--- src/rtl/control_sequencer.sv ---
// control_sequencer: hardwired control unit driving the DataPath strobes.
// Each instruction runs fetch (F0-F2), operand read (E3), ALU launch (E4),
// ALU wait (WT) and writeback (W5, or W5L/W6H for MUL/DIV). HALT parks the
// unit until clear.
//
// Optional feature macro: CTRL_WAIT_TIMEOUT_EN
//   When defined, the WT state is bounded to WAIT_LIMIT cycles. On expiry the
//   unit enters HALT and raises fault, which holds until clear.
//
// Ports:
//   Clock              system clock, rising edge
//   clear              synchronous active-low reset
//   IR[31:0]           instruction register from DataPath
//   finished           ALU completion strobe (sampled only in WT)
//   RFout..RLOout      bus source selects
//   RFin..RLOin        register write enables
//   RFSelect[3:0]      register-file index
//   opSelect[5:0]      ALU operation {1'b0, opcode}
//   start              ALU start pulse (E4 only)
//   Read, MDRin, MDRout, IncPC  memory / PC strobes
//   run                high while sequencing (low in RST and HALT)
//   fault              ALU timeout flag
module control_sequencer #(
  parameter int WAIT_LIMIT = 64
) (
  input  logic        Clock,
  input  logic        clear,
  input  logic [31:0] IR,
  input  logic        finished,
  output logic        RFout,
  output logic        PCout,
  output logic        IRout,
  output logic        RYout,
  output logic        RZLOout,
  output logic        RZHIout,
  output logic        MARout,
  output logic        RHIout,
  output logic        RLOout,
  output logic        RFin,
  output logic        PCin,
  output logic        IRin,
  output logic        RYin,
  output logic        RZin,
  output logic        MARin,
  output logic        RHIin,
  output logic        RLOin,
  output logic [3:0]  RFSelect,
  output logic [5:0]  opSelect,
  output logic        start,
  output logic        Read,
  output logic        MDRin,
  output logic        MDRout,
  output logic        IncPC,
  output logic        run,
  output logic        fault
);

  typedef enum logic [3:0] {
    ST_RST  = 4'd0,
    ST_F0   = 4'd1,
    ST_F1   = 4'd2,
    ST_F2   = 4'd3,
    ST_E3   = 4'd4,
    ST_E4   = 4'd5,
    ST_WT   = 4'd6,
    ST_W5   = 4'd7,
    ST_W5L  = 4'd8,
    ST_W6H  = 4'd9,
    ST_HALT = 4'd10
  } state_t;

  localparam logic [4:0] OP_MUL  = 5'b01110;
  localparam logic [4:0] OP_DIV  = 5'b01111;
  localparam logic [4:0] OP_HALT = 5'b11111;

  state_t     state_r;
  state_t     state_s;
  logic [4:0] opcode_r;
  logic [3:0] ra_r;
  logic [3:0] rc_r;
  logic       timeout_s;

  // Rb is only needed during E3 itself, so it is taken straight from IR and
  // never latched; the low IR bits carry no information for this unit.
  logic       unused_ir_s;
  assign unused_ir_s = ^IR[14:0];

`ifdef CTRL_WAIT_TIMEOUT_EN
  localparam int CNT_W = (WAIT_LIMIT > 1) ? $clog2(WAIT_LIMIT) : 1;
  localparam logic [CNT_W-1:0] CNT_LAST = CNT_W'(WAIT_LIMIT - 1);

  logic [CNT_W-1:0] wait_cnt_r;
  logic             fault_r;

  // Watchdog fires on the last allowed WT cycle if the ALU is still busy.
  assign timeout_s = (state_r == ST_WT) && !finished && (wait_cnt_r == CNT_LAST);
  assign fault     = fault_r;

  // Wait counter (cleared entering WT) and sticky fault flag.
  always_ff @(posedge Clock) begin
    if (!clear) begin
      wait_cnt_r <= '0;
      fault_r    <= 1'b0;
    end else begin
      if (state_r == ST_E4) begin
        wait_cnt_r <= '0;
      end else if (state_r == ST_WT) begin
        wait_cnt_r <= wait_cnt_r + CNT_W'(1);
      end else begin
        wait_cnt_r <= wait_cnt_r;
      end
      fault_r <= fault_r | timeout_s;
    end
  end
`else
  assign timeout_s = 1'b0;
  assign fault     = 1'b0;
`endif

  // State register.
  always_ff @(posedge Clock) begin
    if (!clear) begin
      state_r <= ST_RST;
    end else begin
      state_r <= state_s;
    end
  end

  // Instruction fields, captured once in E3 and held through writeback.
  always_ff @(posedge Clock) begin
    if (!clear) begin
      opcode_r <= 5'd0;
      ra_r     <= 4'd0;
      rc_r     <= 4'd0;
    end else if (state_r == ST_E3) begin
      opcode_r <= IR[31:27];
      ra_r     <= IR[26:23];
      rc_r     <= IR[18:15];
    end else begin
      opcode_r <= opcode_r;
      ra_r     <= ra_r;
      rc_r     <= rc_r;
    end
  end

  // Next-state logic.
  always_comb begin
    state_s = state_r;
    case (state_r)
      ST_RST:  state_s = ST_F0;
      ST_F0:   state_s = ST_F1;
      ST_F1:   state_s = ST_F2;
      ST_F2:   state_s = ST_E3;
      ST_E3:   state_s = (IR[31:27] == OP_HALT) ? ST_HALT : ST_E4;
      ST_E4:   state_s = ST_WT;
      ST_WT: begin
        if (finished) begin
          state_s = ((opcode_r == OP_MUL) || (opcode_r == OP_DIV)) ? ST_W5L : ST_W5;
        end else if (timeout_s) begin
          state_s = ST_HALT;
        end else begin
          state_s = ST_WT;
        end
      end
      ST_W5:   state_s = ST_F0;
      ST_W5L:  state_s = ST_W6H;
      ST_W6H:  state_s = ST_F0;
      ST_HALT: state_s = ST_HALT;
      default: state_s = ST_RST;
    endcase
  end

  // Moore output decode; everything not named for a state stays 0.
  always_comb begin
    RFout = 1'b0; PCout = 1'b0; IRout = 1'b0; RYout = 1'b0;
    RZLOout = 1'b0; RZHIout = 1'b0; MARout = 1'b0; RHIout = 1'b0; RLOout = 1'b0;
    RFin = 1'b0; PCin = 1'b0; IRin = 1'b0; RYin = 1'b0; RZin = 1'b0;
    MARin = 1'b0; RHIin = 1'b0; RLOin = 1'b0;
    RFSelect = 4'd0; opSelect = 6'd0; start = 1'b0;
    Read = 1'b0; MDRin = 1'b0; MDRout = 1'b0; IncPC = 1'b0;
    run = (state_r != ST_RST) && (state_r != ST_HALT);
    case (state_r)
      ST_F0: begin PCout = 1'b1; MARin = 1'b1; IncPC = 1'b1; RZin = 1'b1; end
      ST_F1: begin RZLOout = 1'b1; PCin = 1'b1; Read = 1'b1; MDRin = 1'b1; end
      ST_F2: begin MDRout = 1'b1; IRin = 1'b1; end
      ST_E3: begin
        // A HALT instruction asserts nothing on its way out.
        if (IR[31:27] != OP_HALT) begin
          RFSelect = IR[22:19]; RFout = 1'b1; RYin = 1'b1;
        end else begin
          RFSelect = 4'd0;
        end
      end
      ST_E4: begin
        RFSelect = rc_r; RFout = 1'b1; RZin = 1'b1;
        opSelect = {1'b0, opcode_r}; start = 1'b1;
      end
      ST_WT:   opSelect = {1'b0, opcode_r};
      ST_W5:   begin RFSelect = ra_r; RZLOout = 1'b1; RFin = 1'b1; end
      ST_W5L:  begin RZLOout = 1'b1; RLOin = 1'b1; end
      ST_W6H:  begin RZHIout = 1'b1; RHIin = 1'b1; end
      default: run = run;
    endcase
  end

endmodule
--- config.mk ---
export PLATFORM = ihp-sg13g2
export DESIGN_NAME = control_sequencer
export DESIGN_NICKNAME = d
export VERILOG_FILES = /design/src/rtl/control_sequencer.sv
export SDC_FILE = /design/constraint.sdc
export NUM_CORES = 1
export LEC_CHECK = 0
export BUFFER_PORTS_ARGS = -buffer_cell sg13g2_buf_1
export CORE_MARGIN = 22
export CORE_UTILIZATION = 30
export DETAILED_ROUTE_END_ITERATION = 6
export PLACE_DENSITY = 0.62
export SLEW_MARGIN = 15
export SYNTH_ARGS = -nofsm -noshare
export SYNTH_HDL_FRONTEND = slang
export SYNTH_SLANG_ARGS = --single-unit
--- constraint.sdc ---
create_clock -name Clock -period 1.5 [get_ports Clock]
set_input_delay 0.075 -clock Clock [delete_from_list [all_inputs] [get_ports Clock]]
set_output_delay 0.075 -clock Clock [all_outputs]
set_load 0.02 [all_outputs]
Word-level counts from Yosys, hierarchy flattened
Cells that the tools add are included.
{"block": "word_totals", "reg_bits": 17, "latch_bits": 0, "ramBits": 0, "mem_bits_ro": 0, "inputBits": 35, "output_inout_bits": 34, "word_cells": 46, "memories": 0}
{"block": "classes", "add_sub_neg": 0, "n_mul": 0, "n_div": 0, "n_lt_le_gt_ge": 0, "eq_ne": 15, "n_shift": 0, "mux": 19, "bitwise": 0, "n_reduce_logical": 8}
{"op": "$pmux W4 S9", "count": 1}
{"op": "$eq A4 B3 Y1 const B", "count": 4}
{"op": "$mux W4", "count": 4}
{"op": "$eq A4 B4 Y1 const B", "count": 3}
{"op": "$pmux W4 S3", "count": 1}
{"op": "$mux W1", "count": 11}
{"op": "$eq A5 B4 Y1 const B", "count": 2}
{"op": "$eq A4 B2 Y1 const B", "count": 2}
{"op": "$reduce_or A3 Y1", "count": 2}
{"op": "$eq A5 B5 Y1 const B", "count": 1}
{"op": "$mux W5", "count": 1}
{"op": "$ne A5 B5 Y1 const B", "count": 1}
{"op": "$eq A4 B1 Y1 const B", "count": 1}
{"op": "$logic_not A4 Y1", "count": 1}
{"op": "$ne A4 B4 Y1 const B", "count": 1}
{"op": "$reduce_bool A4 Y1", "count": 1}
{"op": "$reduce_or A2 Y1", "count": 2}
{"op": "$pmux W1 S2", "count": 1}
{"op": "$logic_and A1 B1 Y1", "count": 1}
{"op": "$logic_or A1 B1 Y1", "count": 1}

Depth between registers and ports, before layout
Gate-level depths: netlist of the first run.
{"block": "logic_depth", "word_depth": 5, "depth_mapped": 5, "mapped_depth_nobuf": 4}

Least setup slack after synthesis of the first run
OpenSTA, ideal clock, no wires.
{"block": "synth_path", "path_kind": "reg2out", "from": "register state_r[1]", "to": "output port MDRout", "arrival_time_ns": 0.848, "t_required_ns": 1.425, "slack_ns": 0.577, "path_stages_with_launch": 5, "n_path_buf": 2, "path_cell_list": "dfrbpq_1 -> buf_2 -> nand2_1 -> nor3_1 -> buf_1"}
{"block": "synth_via", "elab_chain_cells": 2}
{"element": "start: declaration", "line": "76", "source": "state_t state_r;"}
{"element": "start signal: assignment", "line": "125", "source": "state_r <= state_s;"}
{"element": "$eq A4 B2 Y1"}
{"element": "$mux W1"}
{"element": "end: declaration", "line": "52", "source": "output logic MDRout,"}
No other way between the ends.

Worst setup path in the final report of the first run
{"block": "layout_path", "from": "register state_r[2]", "to": "output port RFSelect[2]"}
{"block": "layout_via", "elab_chain_cells": 2, "elab_cells_between_ends": 4, "cone_classes": "eq/ne (3); mux (1)"}
{"element": "$eq A4 B3 Y1", "line": "182", "source": "case (state_r)"}
{"element": "$pmux W4 S3 (*)", "line": "182"}
{"element": "end: declaration", "line": "47", "source": "output logic [3:0] RFSelect,"}
Mark *: on every way between the ends. The rest lies on a longest branch, timed or not.

==> results of run 1 <==
-- worst min-delay path, delay by kind of cell --
family	cells	cell delay (ns)
buffers and inverters	1	0.08
AND/OR/NAND/NOR	1	0.06
AO/OA/AOI/OAI	1	0.05
-- metrics by stage --
step / hold WS, ns / setup WS (ns) / instances / utilization
floorplan: 0.274 / 0.577 / 165 / -
global placement: 0.307 / 0.332 / 198 / 0.374
detailed placement: 0.306 / 0.326 / 198 / 0.374
CTS: 0.106 / 0.160 / 206 / 0.388
global route: 0.131 / 0.0445 / 206 / 0.388
finish: 0.111 / 0.176 / 206 / 0.388
-- power by group through the flow --
stage                     clock network (uW)  logic (uW)  registers (uW)
final                                    242         206             657
after global routing                     270         226             659
after CTS                                248         207             657
after detailed placement                   0         206             664
after global placement                     0         205             665
after floorplan                            0         163             657
-- routing by layer --
layer   global-route usage  wire length [um]
Metal3              0.0644              2140
Metal4                   0                33
Metal5                   0                 0
Metal2               0.105              2550
-- state kept, by name, indices dropped and copies added (netlist names) --
name	cells
ra_r	4
opcode_r	5
state_r	4
rc_r	4
-- cell families after synthesis --
group,count (synthesis)
xor+xnor,3
mux,13
compound gates,17
flops,17
buf+inv,28
other cells,2
simple gates,63
-- path summary, 6_finish.rpt --
kind	from	to	slack (ns)	cells past startpoint
worst min-delay path	clear	state_r[2]$_SDFF_PN0_	0.11	3
worst min register to register	ra_r[3]$_SDFFE_PN0P_	ra_r[3]$_SDFFE_PN0P_	0.39	2
worst max register to register	state_r[2]$_SDFF_PN0_	ra_r[2]$_SDFFE_PN0P_	0.33	5
worst max-delay path	state_r[2]$_SDFF_PN0_	RFSelect[2]	0.18	5
-- synthesized netlist by cell type --
library cell / count
and2_1: 25
dfrbpq_1: 17
buf_1: 15
mux2_1: 13
o21ai_1: 11
inv_1: 9
nand4_1: 7
nand2_1: 6
a21o_1: 5
nor2_1: 5
nor2b_1: 5
nand3_1: 4
buf_2: 3
nor3_1: 3
nand2b_1: 2
xor2_1: 2
a21oi_1: 1
and4_1: 1
buf_8: 1
nand2_2: 1
nand3b_1: 1
nor2_2: 1
nor2b_2: 1
or2_1: 1
tiehi: 1
tielo: 1
xnor2_1: 1
-- layout make-up --
cell class              instances  area, um^2
inverters                       9        49.0
fillers                       440        4040
clock inverters                 3        16.3
clock buffers                   5        72.6
repair buffers                 52         377
multi-input cells              96        1030
flip-flops and latches         17         833
tie cells                      24         174
-- placed cells by master, fill, tap and decap left out, drive strengths merged, types with 3 or more instances in the layout --
cell / Yosys / layout
nand3: 4 / 4
nor3: 3 / 3
inv: 9 / 12
a21o: 5 / 5
mux2: 13 / 13
tielo: 1 / 7
nand4: 7 / 7
o21ai: 11 / 11
dfrbpq: 17 / 17
tiehi: 1 / 17
nor2: 6 / 6
nor2b: 6 / 6
buf: 19 / 57
and2: 25 / 25
nand2: 7 / 7
==> key figures, run 1 <==
Floorplanning
  • Initial core utilization: 0.317
  • Die ar.: 16200 um^2
  • Die Ht: 127 um
  • Core area: 6590 um^2
  • Die W: 127 um
  • Tapcells: 0
  • # IOs: 69
  • Site Rows: 21

Cells and area
  • Share of cells above drive strength 1: 0.0388
  • ANT cells: 0
  • Nets@finish: 240
  • Fin area: 2550 um^2
  • Area Growth Syn to Fin: 22.3%

Timing
  • Period minus WS final: 1.32 ns
  • Rel. slew slack: 0.891
  • Maximum clock frequency: 755 MHz
  • Final setup viols: 0
  • Layout Skew: 0.00340 ns
  • Slew @ Worst Pin: 0.274 ns
  • Period utilisation layout: 0.883
  • RSZ-0062 raised after global routing: no
  • Setup_tns: 0 ns
  • Slew Limit Fails: 0
  • Max-fanout violation count: 0
  • Final hold vios: 0

Power
  • Sw frac: 0.233
  • Combinational fraction of design power: 0.186
  • Register share of total power: 0.594
  • Pwr Total: 1100 uW
  • Switching Power: 257 uW
  • Clk pwr share: 0.219
  • VDD IR max: 3500 uV
  • Pwr Density: 432 nW/um^2
  • Internal: 847 uW
  • LEAKAGE: 0.257 uW

Detailed routing
  • Post-route ant nets: 0
  • Avg WL per Cell: 22.9 um
  • Iteration-0 DRC Markers: 70
  • Vias: 987
  • Drt via density: 4.79
  • 1st-pass router iterations: 4
  • DRT Wirelength: 4720 um
  • DRC: 0

Synthesis
  • Sequential fraction of the synthesis area: 0.399
  • Mapped Cells: 143
  • Mux cell area share after synthesis: 0.113
  • Seq cells post-synth: 17
  • Largest family of logic cells by synthesized area: simple AND/OR/NAND/NOR gates
  • Netlist cell types: 27
  • Top-area cell type share of the netlist area: 0.399
  • Simple-gate share of the synthesized area: 0.278
  • Cell taking the most area after synthesis: dfrbpq_1
  • XOR/XNOR Fraction of Synth Area: 0.0209
  • Synthesized area per cell: 14.6 um^2
  • Leading post-synthesis cells by cell area: dfrbpq_1 40%, mux2_1 11%, and2_1 11%, buf_1 5.2%, o21ai_1 4.8%
  • Compound-cell area share of the yosys netlist: 0.0825
  • Cell area after synthesis: 2090 um^2
  • Synth warn: 1

Clock tree
  • Root buffer cell: buf_4
  • CTS tree: done
  • Cts repair resizes: 0
  • CTS Buf Count: 5
  • CTS Buffer Depth: 2
  • Htree depth: 2
  • Clock latency on the worst-skew pair: 0.18 ns
  • Clock sinks: 17
  • Post-CTS Setup Bufs: 0
  • CTS Hold Bufs: 0
  • Clk pin slew, worst setup/hold paths: 0.04 ns

Setup path
  • WP data arrival: 1.25 ns
  • CP delay by family, top: simple AND/OR/NAND/NOR gates
  • Worst endpoint required time: 1.42 ns
  • CP peak stage delay: 0.27 ns
  • Startpoint types: register
  • Crit path kind: reg2out
  • Bufs and invs on worst path: 1
  • CP Max Fanout: 6
  • Crit end category: output pin
  • CP max-delay cell: nand3_1
  • CP cell instances: nor2b_2, nand3_1, o21ai_1, a21o_1, buf_1

Global routing
  • Vias in the first global route: 1032
  • First-pass GRT wire length: 7070 um
  • Pin count of the biggest net entering global routing: 9
  • Initial antenna violation count: 0
  • GR Util All Layers: 0.0411
  • GR Overflow Total: 0

Min path
  • Worst hold path class: in2reg

Place
  • Port bufs: 46
  • DP Area: 2470 um^2
  • RePlAce Congestion: 0.543
  • Post-DP HPWL: 3940 um

Run status
  • Outcome: completed

Flow run
  • Maxcap violations: 0
No activity file was read; power rests on OpenSTA's default activity.
==> run 2: changes to the inputs <==
--- a/config.mk
+++ b/config.mk
@@ -8,8 +8,8 @@
 export BUFFER_PORTS_ARGS = -buffer_cell sg13g2_buf_1
 export CORE_MARGIN = 22
 export CORE_UTILIZATION = 30
+export CTS_CLUSTER_DIAMETER = 40
 export DETAILED_ROUTE_END_ITERATION = 6
-export PLACE_DENSITY = 0.62
 export SLEW_MARGIN = 15
 export SYNTH_ARGS = -nofsm -noshare
 export SYNTH_HDL_FRONTEND = slang
==> key figures, run 2 (synthesis results as in run 1) <==
Setup path
  • CP Capture Point: opSelect[0]
  • Crit end category: output pin
  • Register-to-Register Path Depth: 5 (unchanged)
  • Crit path kind: reg2out
  • CP delay by family, top: buffers and inverters
  • WP data arrival: 1.23 ns (-0.02 ns)
  • CP peak stage delay: 0.19 ns (-0.08 ns)
  • R2R Path Start: state_r[2]$_SDFF_PN0_
  • Bufs and invs on worst path: 3 (+2)
  • Most used cell, CP: buf_1
  • Critical Path Source: state_r[0]$_SDFF_PN0_
  • Stages on worst setup path: 6 (+1)
  • CP max-delay cell: dfrbpq_1
  • Worst endpoint required time: 1.42 ns (about the same)
  • R2R setup slack: 0.34 ns (about the same)
  • CP Max Fanout: 8 (+2)
  • CP cell instances: buf_1, buf_1, xor2_1, and2_1, and2_1, buf_1
  • Startpoint types: register
  • Reg2reg end: opcode_r[1]$_SDFFE_PN0P_

Place
  • Post-DP HPWL: 3980 um (+0.96%)
  • Placed instance count: 200 (+1.0%)
  • Port bufs: 46 (unchanged)
  • RePlAce Congestion: 0.522 (-3.8%)

Min path
  • Worst hold path class: in2reg

Detailed routing
  • DRC: 0 (unchanged)
  • Post-route ant nets: 0 (unchanged)
  • Iteration-0 DRC Markers: 35 (-50%)
  • Avg WL per Cell: 22.5 um (-1.9%)
  • DRT Wirelength: 4680 um (-0.97%)
  • 1st-pass router iterations: 4 (unchanged)
  • Drt via density: 4.94 (+3.1%)
  • Vias: 1027 (+4.1%)

Timing
  • Slew @ Worst Pin: 0.263 ns (-0.0103 ns)
  • Final hold vios: 0 (unchanged)
  • Setup_tns: 0 ns (unchanged)
  • Final setup viols: 0 (unchanged)
  • Period utilisation layout: 0.873 (-0.0102)
  • Layout Skew: 0.00302 ns (-0.000388 ns)
  • Maximum clock frequency: 764 MHz (+1.2%)
  • Slew Limit Fails: 0 (unchanged)
  • Max-fanout violation count: 0 (unchanged)
  • Rel. slew slack: 0.895 (+0.00411)
  • RSZ-0062 raised after global routing: no
  • Period minus WS final: 1.31 ns (-0.0153 ns)

Clock tree
  • Cts repair resizes: 0 (unchanged)
  • Clk pin slew, worst setup/hold paths: 0.04 ns (about the same)
  • Clock sinks: 17 (unchanged)
  • CTS Hold Bufs: 0 (unchanged)
  • Root buffer cell: buf_4
  • Post-CTS Setup Bufs: 0 (unchanged)
  • CTS Buffer Depth: 2 (unchanged)
  • Htree depth: 2 (unchanged)
  • CTS Buf Count: 5 (unchanged)
  • Clock latency on the worst-skew pair: 0.19 ns (about the same)
  • CTS tree: done

Global routing
  • Initial antenna violation count: 0 (unchanged)
  • GR Util All Layers: 0.0411 (-0.0000635)
  • Vias in the first global route: 1070 (+3.7%)
  • First-pass GRT wire length: 6960 um (-1.5%)
  • Pin count of the biggest net entering global routing: 9 (unchanged)
  • GR Overflow Total: 0 (unchanged)

Floorplanning
  • # IOs: 69 (unchanged)
  • Initial core utilization: 0.317 (unchanged)
  • Die ar.: 16200 um^2 (unchanged)
  • Core area: 6590 um^2 (unchanged)
  • Die Ht: 127 um (unchanged)
  • Tapcells: 0 (unchanged)
  • Die W: 127 um (unchanged)
  • Site Rows: 21 (unchanged)

Cells and area
  • Share of cells above drive strength 1: 0.0385 (-0.000373)
  • Most flops, register: opcode_r
  • Nets@finish: 242 (+0.83%)
  • Area Growth Syn to Fin: 23.0%
  • Util after Layout: 0.390 (+0.00220)
  • # fillers: 443 (+0.68%)
  • ANT cells: 0 (unchanged)
  • Largest register FFs: 5 (unchanged)
  • Commonest cells after routing, fill and taps aside: 54 x buf_1, 25 x and2_1, 17 x dfrbpq_1, 17 x tiehi, 13 x mux2_1
  • Commonest non-fill, non-tap cell in the layout: buf_1
  • Final Non-Filler Cells: 208 (+0.97%)

Run status
  • Outcome: completed

Power
  • Clk pwr share: 0.218 (about the same)
  • Internal: 849 uW (+0.26%)
  • LEAKAGE: 0.257 uW (-0.37%)
  • Combinational fraction of design power: 0.192 (+0.006)
  • Register share of total power: 0.591 (-0.003)
  • Pwr Density: 430 nW/um^2 (-0.49%)
  • Sw frac: 0.231 (-0.00142)
  • VDD IR max: 4420 uV (+26%)
  • Switching Power: 256 uW (-0.54%)

Flow run
  • Maxcap violations: 0 (unchanged)
run 2: final cells by class:
type,count,area (um^2),share of cell area
flip-flops and latches,17,833,0.324
clock inverters,3,16.3,0.00636
clock buffers,5,72.6,0.0282
tie cells,24,174,0.0678
inverters,9,49.0,0.0191
multi-input cells,96,1030,0.402
repair buffers,54,392,0.153
run 2: stage by stage:
stage          setup WS (ns)  total power [uW]  hold slack, ns  cell area (um^2)
6_report               0.191              1110           0.102              2570
5_1_grt               0.0519              1160           0.111              2570
3_3_place_gp           0.348               870           0.300              2480
3_5_place_dp           0.344               872           0.300              2480
4_1_cts                0.164              1120          0.0968              2570
2_1_floorplan          0.577               820           0.274              2250
run 2: worst min path at each step:
stage                start                       end  slack, ns  depth (start not counted)
floorplan           IR[27]  opcode_r[0]$_SDFFE_PN0P_       0.27                          2
global placement     clear     state_r[2]$_SDFF_PN0_       0.30                          3
detailed placement   clear     state_r[2]$_SDFF_PN0_       0.30                          3
CTS                  clear     state_r[2]$_SDFF_PN0_        0.1                          3
global route         clear     state_r[2]$_SDFF_PN0_       0.11                          3
finish               clear     state_r[2]$_SDFF_PN0_       0.10                          3
run 2: routing by layer:
metal	up-vias	track usage	wire length, um	share of wire
Metal3	18	0.0670	2140	0.46
Metal5	-	0	2	0.00043
Metal2	429	0.101	2450	0.52
Metal4	2	0	79	0.017
Metal1	578	-	-	-
run 2: power by group through the flow:
stage | Combinational, uW | Clock [uW] | Sequential (uW)
after global placement | 210 | 0 | 660
after floorplan | 163 | 0 | 657
after CTS | 213 | 250 | 653
final | 212 | 241 | 653
after global routing | 231 | 271 | 655
after detailed placement | 211 | 0 | 660
run 2: tightest hold or removal path, delay by kind of cell:
kind | cells | cell delay, ns
AOI/OAI and AO/OA | 1 | 0.04
buffers and inverters | 1 | 0.08
and+or+nand+nor | 1 | 0.06
==> run 3: changes to the inputs <==
--- a/config.mk
+++ b/config.mk
@@ -5,6 +5,7 @@
 export SDC_FILE = /design/constraint.sdc
 export NUM_CORES = 1
 export LEC_CHECK = 0
+export ABC_AREA = 1
 export BUFFER_PORTS_ARGS = -buffer_cell sg13g2_buf_1
 export CORE_MARGIN = 22
 export CORE_UTILIZATION = 30
==> key figures, run 3 <==
Run status
  • Outcome: completed

Global routing
  • First-pass GRT wire length: 6800 um (-2.3%)
  • GR Util All Layers: 0.0409 (-0.000197)
  • Initial antenna violation count: 0 (unchanged)
  • GR Overflow Total: 0 (unchanged)
  • Pin count of the biggest net entering global routing: 9 (unchanged)
  • Vias in the first global route: 1105 (+3.3%)

Place
  • RePlAce Congestion: 0.574 (+9.9%)
  • Post-DP HPWL: 3730 um (-6.3%)
  • Port bufs: 46 (unchanged)

Floorplanning
  • Die W: 124 um (-2.7%)
  • Tapcells: 0 (unchanged)
  • Core area: 6020 um^2 (-8.6%)
  • # IOs: 69 (unchanged)
  • Initial core utilization: 0.319 (+0.00186)
  • Site Rows: 20 (-4.8%)
  • Die Ht: 124 um (-2.7%)
  • Die ar.: 15400 um^2 (-5.3%)

Clock tree
  • Clock latency on the worst-skew pair: 0.19 ns (about the same)
  • Htree depth: 2 (unchanged)
  • Clock sinks: 17 (unchanged)
  • Post-CTS Setup Bufs: 0 (unchanged)
  • CTS Buf Count: 5 (unchanged)
  • Cts repair resizes: 0 (unchanged)
  • CTS tree: done
  • CTS Hold Bufs: 0 (unchanged)
  • Clk pin slew, worst setup/hold paths: 0.04 ns (about the same)
  • CTS Buffer Depth: 2 (unchanged)
  • Root buffer cell: buf_4

Setup path
  • Crit path kind: reg2out
  • CP cell instances: nand2_1, nor2_1, a22oi_1, o21ai_1, buf_1
  • CP max-delay cell: dfrbpq_1
  • Startpoint types: register
  • CP Max Fanout: 6 (-2)
  • Crit end category: output pin
  • CP peak stage delay: 0.25 ns (+0.06 ns)
  • WP data arrival: 1.16 ns (-0.07 ns)
  • Bufs and invs on worst path: 1 (-2)
  • Worst endpoint required time: 1.42 ns (about the same)
  • CP delay by family, top: simple AND/OR/NAND/NOR gates

Timing
  • Setup_tns: 0 ns (unchanged)
  • Slew Limit Fails: 0 (unchanged)
  • Max-fanout violation count: 0 (unchanged)
  • Maximum clock frequency: 812 MHz (+6.2%)
  • Period utilisation layout: 0.821 (-0.0513)
  • Layout Skew: 0.00120 ns (-0.00182 ns)
  • Rel. slew slack: 0.880 (-0.0150)
  • Slew @ Worst Pin: 0.301 ns (+0.0376 ns)
  • RSZ-0062 raised after global routing: no
  • Period minus WS final: 1.23 ns (-0.0769 ns)
  • Final hold vios: 0 (unchanged)
  • Final setup viols: 0 (unchanged)

Cells and area
  • Commonest cells after routing, fill and taps aside: 50 x buf_1, 28 x inv_1, 25 x nor2_1
  • # fillers: 419 (-5.4%)
  • Nets@finish: 253 (+4.5%)
  • Register Area: 833 um^2 (unchanged)
  • Commonest non-fill, non-tap cell in the layout: buf_1
  • Area of the multi-input gates: 809 um^2 (-22%)
  • Most flops, register: opcode_r
  • Area Growth Syn to Fin: 25.6%
  • Share of cells above drive strength 1: 0.0502 (+0.0118)
  • ANT cells: 0 (unchanged)
  • Largest register FFs: 5 (unchanged)

Detailed routing
  • Metal4 Routed Length: 10 um (-87%)
  • DRT Wirelength: 4320 um (-7.7%)
  • Post-route ant nets: 0 (unchanged)
  • Vias: 1019 (-0.78%)
  • Metal3 WL: 2350 um (+9.6%)
  • Metal2 WL: 1960 um (-20%)
  • DRC: 0 (unchanged)
  • Iteration-0 DRC Markers: 62 (+77%)
  • 1st-pass router iterations: 4 (unchanged)
  • Avg WL per Cell: 19.7 um (-12%)
  • Drt via density: 4.65 (-5.8%)

Synthesis
  • Cell taking the most area after synthesis: dfrbpq_1
  • Sequential fraction of the synthesis area: 0.434 (+0.0351)
  • Synth Flop Type: dfrbpq_1
  • Netlist cell types: 19 (-30%)
  • Seq cells post-synth: 17 (unchanged)
  • Post-synth top cells: 25 x inv_1, 25 x nor2_1, 18 x o21ai_1
  • Synthesized area per cell: 12.4 um^2 (-15%)
  • Leading post-synthesis cells by cell area: dfrbpq_1 43%, nor2_1 9.5%, o21ai_1 8.5%, inv_1 7.1%, a21oi_1 7.1%
  • Synth warn: 1 (unchanged)
  • Mapped Cells: 155 (+8.4%)
  • Top-area cell type share of the netlist area: 0.434 (+0.0351)
  • Cell area after synthesis: 1920 um^2 (-8.1%)

Power
  • Combinational fraction of design power: 0.159 (-0.033)
  • LEAKAGE: 0.227 uW (-11%)
  • VDD IR max: 3430 uV (-22%)
  • Sw frac: 0.221 (-0.0105)
  • Pwr Total: 1070 uW (-3.0%)
  • Clk pwr share: 0.220 (+0.002)
  • Pwr Density: 444 nW/um^2 (+3.3%)
  • Switching Power: 237 uW (-7.5%)
  • Register share of total power: 0.620 (+0.029)
  • Internal: 835 uW (-1.7%)

Min path
  • Worst hold path class: in2reg

Flow run
  • Maxcap violations: 0 (unchanged)
[run 3: cell count changes in the layout (fill, tap and decap cells not counted), moves of 5 or more]
cell,delta
o21ai_1,+7
a22oi_1,+5
a21oi_1,+14
nand2_1,+5
inv_1,+16
mux2_1,-13
a21o_1,-5
and2_1,-25
nor2_1,+20
nand4_1,-7
[run 3: stage by stage]
| step | std cells | instance area [um^2] | hold slack (ns) | util | setup slack [ns] |
|---|---|---|---|---|---|
| 2_1_floorplan | 177 | 2080 | 0.162 | - | 0.531 |
| 3_3_place_gp | 211 | 2320 | 0.233 | 0.386 | 0.367 |
| 3_5_place_dp | 211 | 2320 | 0.238 | 0.386 | 0.373 |
| 4_1_cts | 219 | 2410 | 0.0365 | 0.400 | 0.264 |
| 5_1_grt | 219 | 2410 | 0.0355 | 0.400 | 0.156 |
| 6_report | 219 | 2410 | 0.0432 | 0.400 | 0.268 |
[run 3: worst reg2reg max path, stage delays in order, from the launching register on]
cell	delay (ns)
dfrbpq_1	0.23
nor2_2	0.09
inv_1	0.06
nor2_2	0.11
buf_1	0.19
buf_1	0.20
o21ai_1	0.09
a21oi_1	0.07
[run 3: area by class of cell]
class                           count  share of cell area
Timing Repair Buffer               50               0.150
Inverter                           26              0.0594
Sequential cell                    17               0.345
Multi-Input combinational cell     94               0.336
Clock inverter                      3             0.00677
Clock buffer                        5              0.0301
Tie cell                           24              0.0722
[run 3: power groups by stage]
| stage | clock network [uW] | logic (uW) | registers, uW |
|---|---|---|---|
| final | 236 | 171 | 665 |
| after floorplan | 0 | 126 | 668 |
| after detailed placement | 0 | 172 | 672 |
| after CTS | 243 | 172 | 664 |
| after global routing | 261 | 194 | 666 |
| after global placement | 0 | 170 | 671 |
[run 3: worst paths after layout]
kind,start,to,slack (ns),cells after the start
hold reg to reg,opcode_r[0]$_SDFFE_PN0P_,opcode_r[0]$_SDFFE_PN0P_,0.29,2
hold / removal,IR[25],ra_r[2]$_SDFFE_PN0P_,0.04,3
setup reg to reg,state_r[0]$_SDFF_PN0_,rc_r[1]$_SDFFE_PN0P_,0.35,7
setup / recovery,state_r[0]$_SDFF_PN0_,RFSelect[3],0.27,5
[run 3: logic make-up (layout without fill, tap and decap cells)]
kind of cell | after synthesis | count (layout) | share of synthesized area
simple gates | 56 | 56 | 0.237
buf+inv | 42 | 84 | 0.137
compound gates | 38 | 38 | 0.184
flops | 17 | 17 | 0.434
other cells | 2 | 24 | 0.00756
[run 3: routing by layer]
metal / GRT usage / vias up / part of all wire
Metal1: - / 592 / -
Metal2: 0.0882 / 423 / 0.45
Metal3: 0.0762 / 4 / 0.54
Metal4: 0 / 0 / 0.0023
Metal5: 0 / - / 0
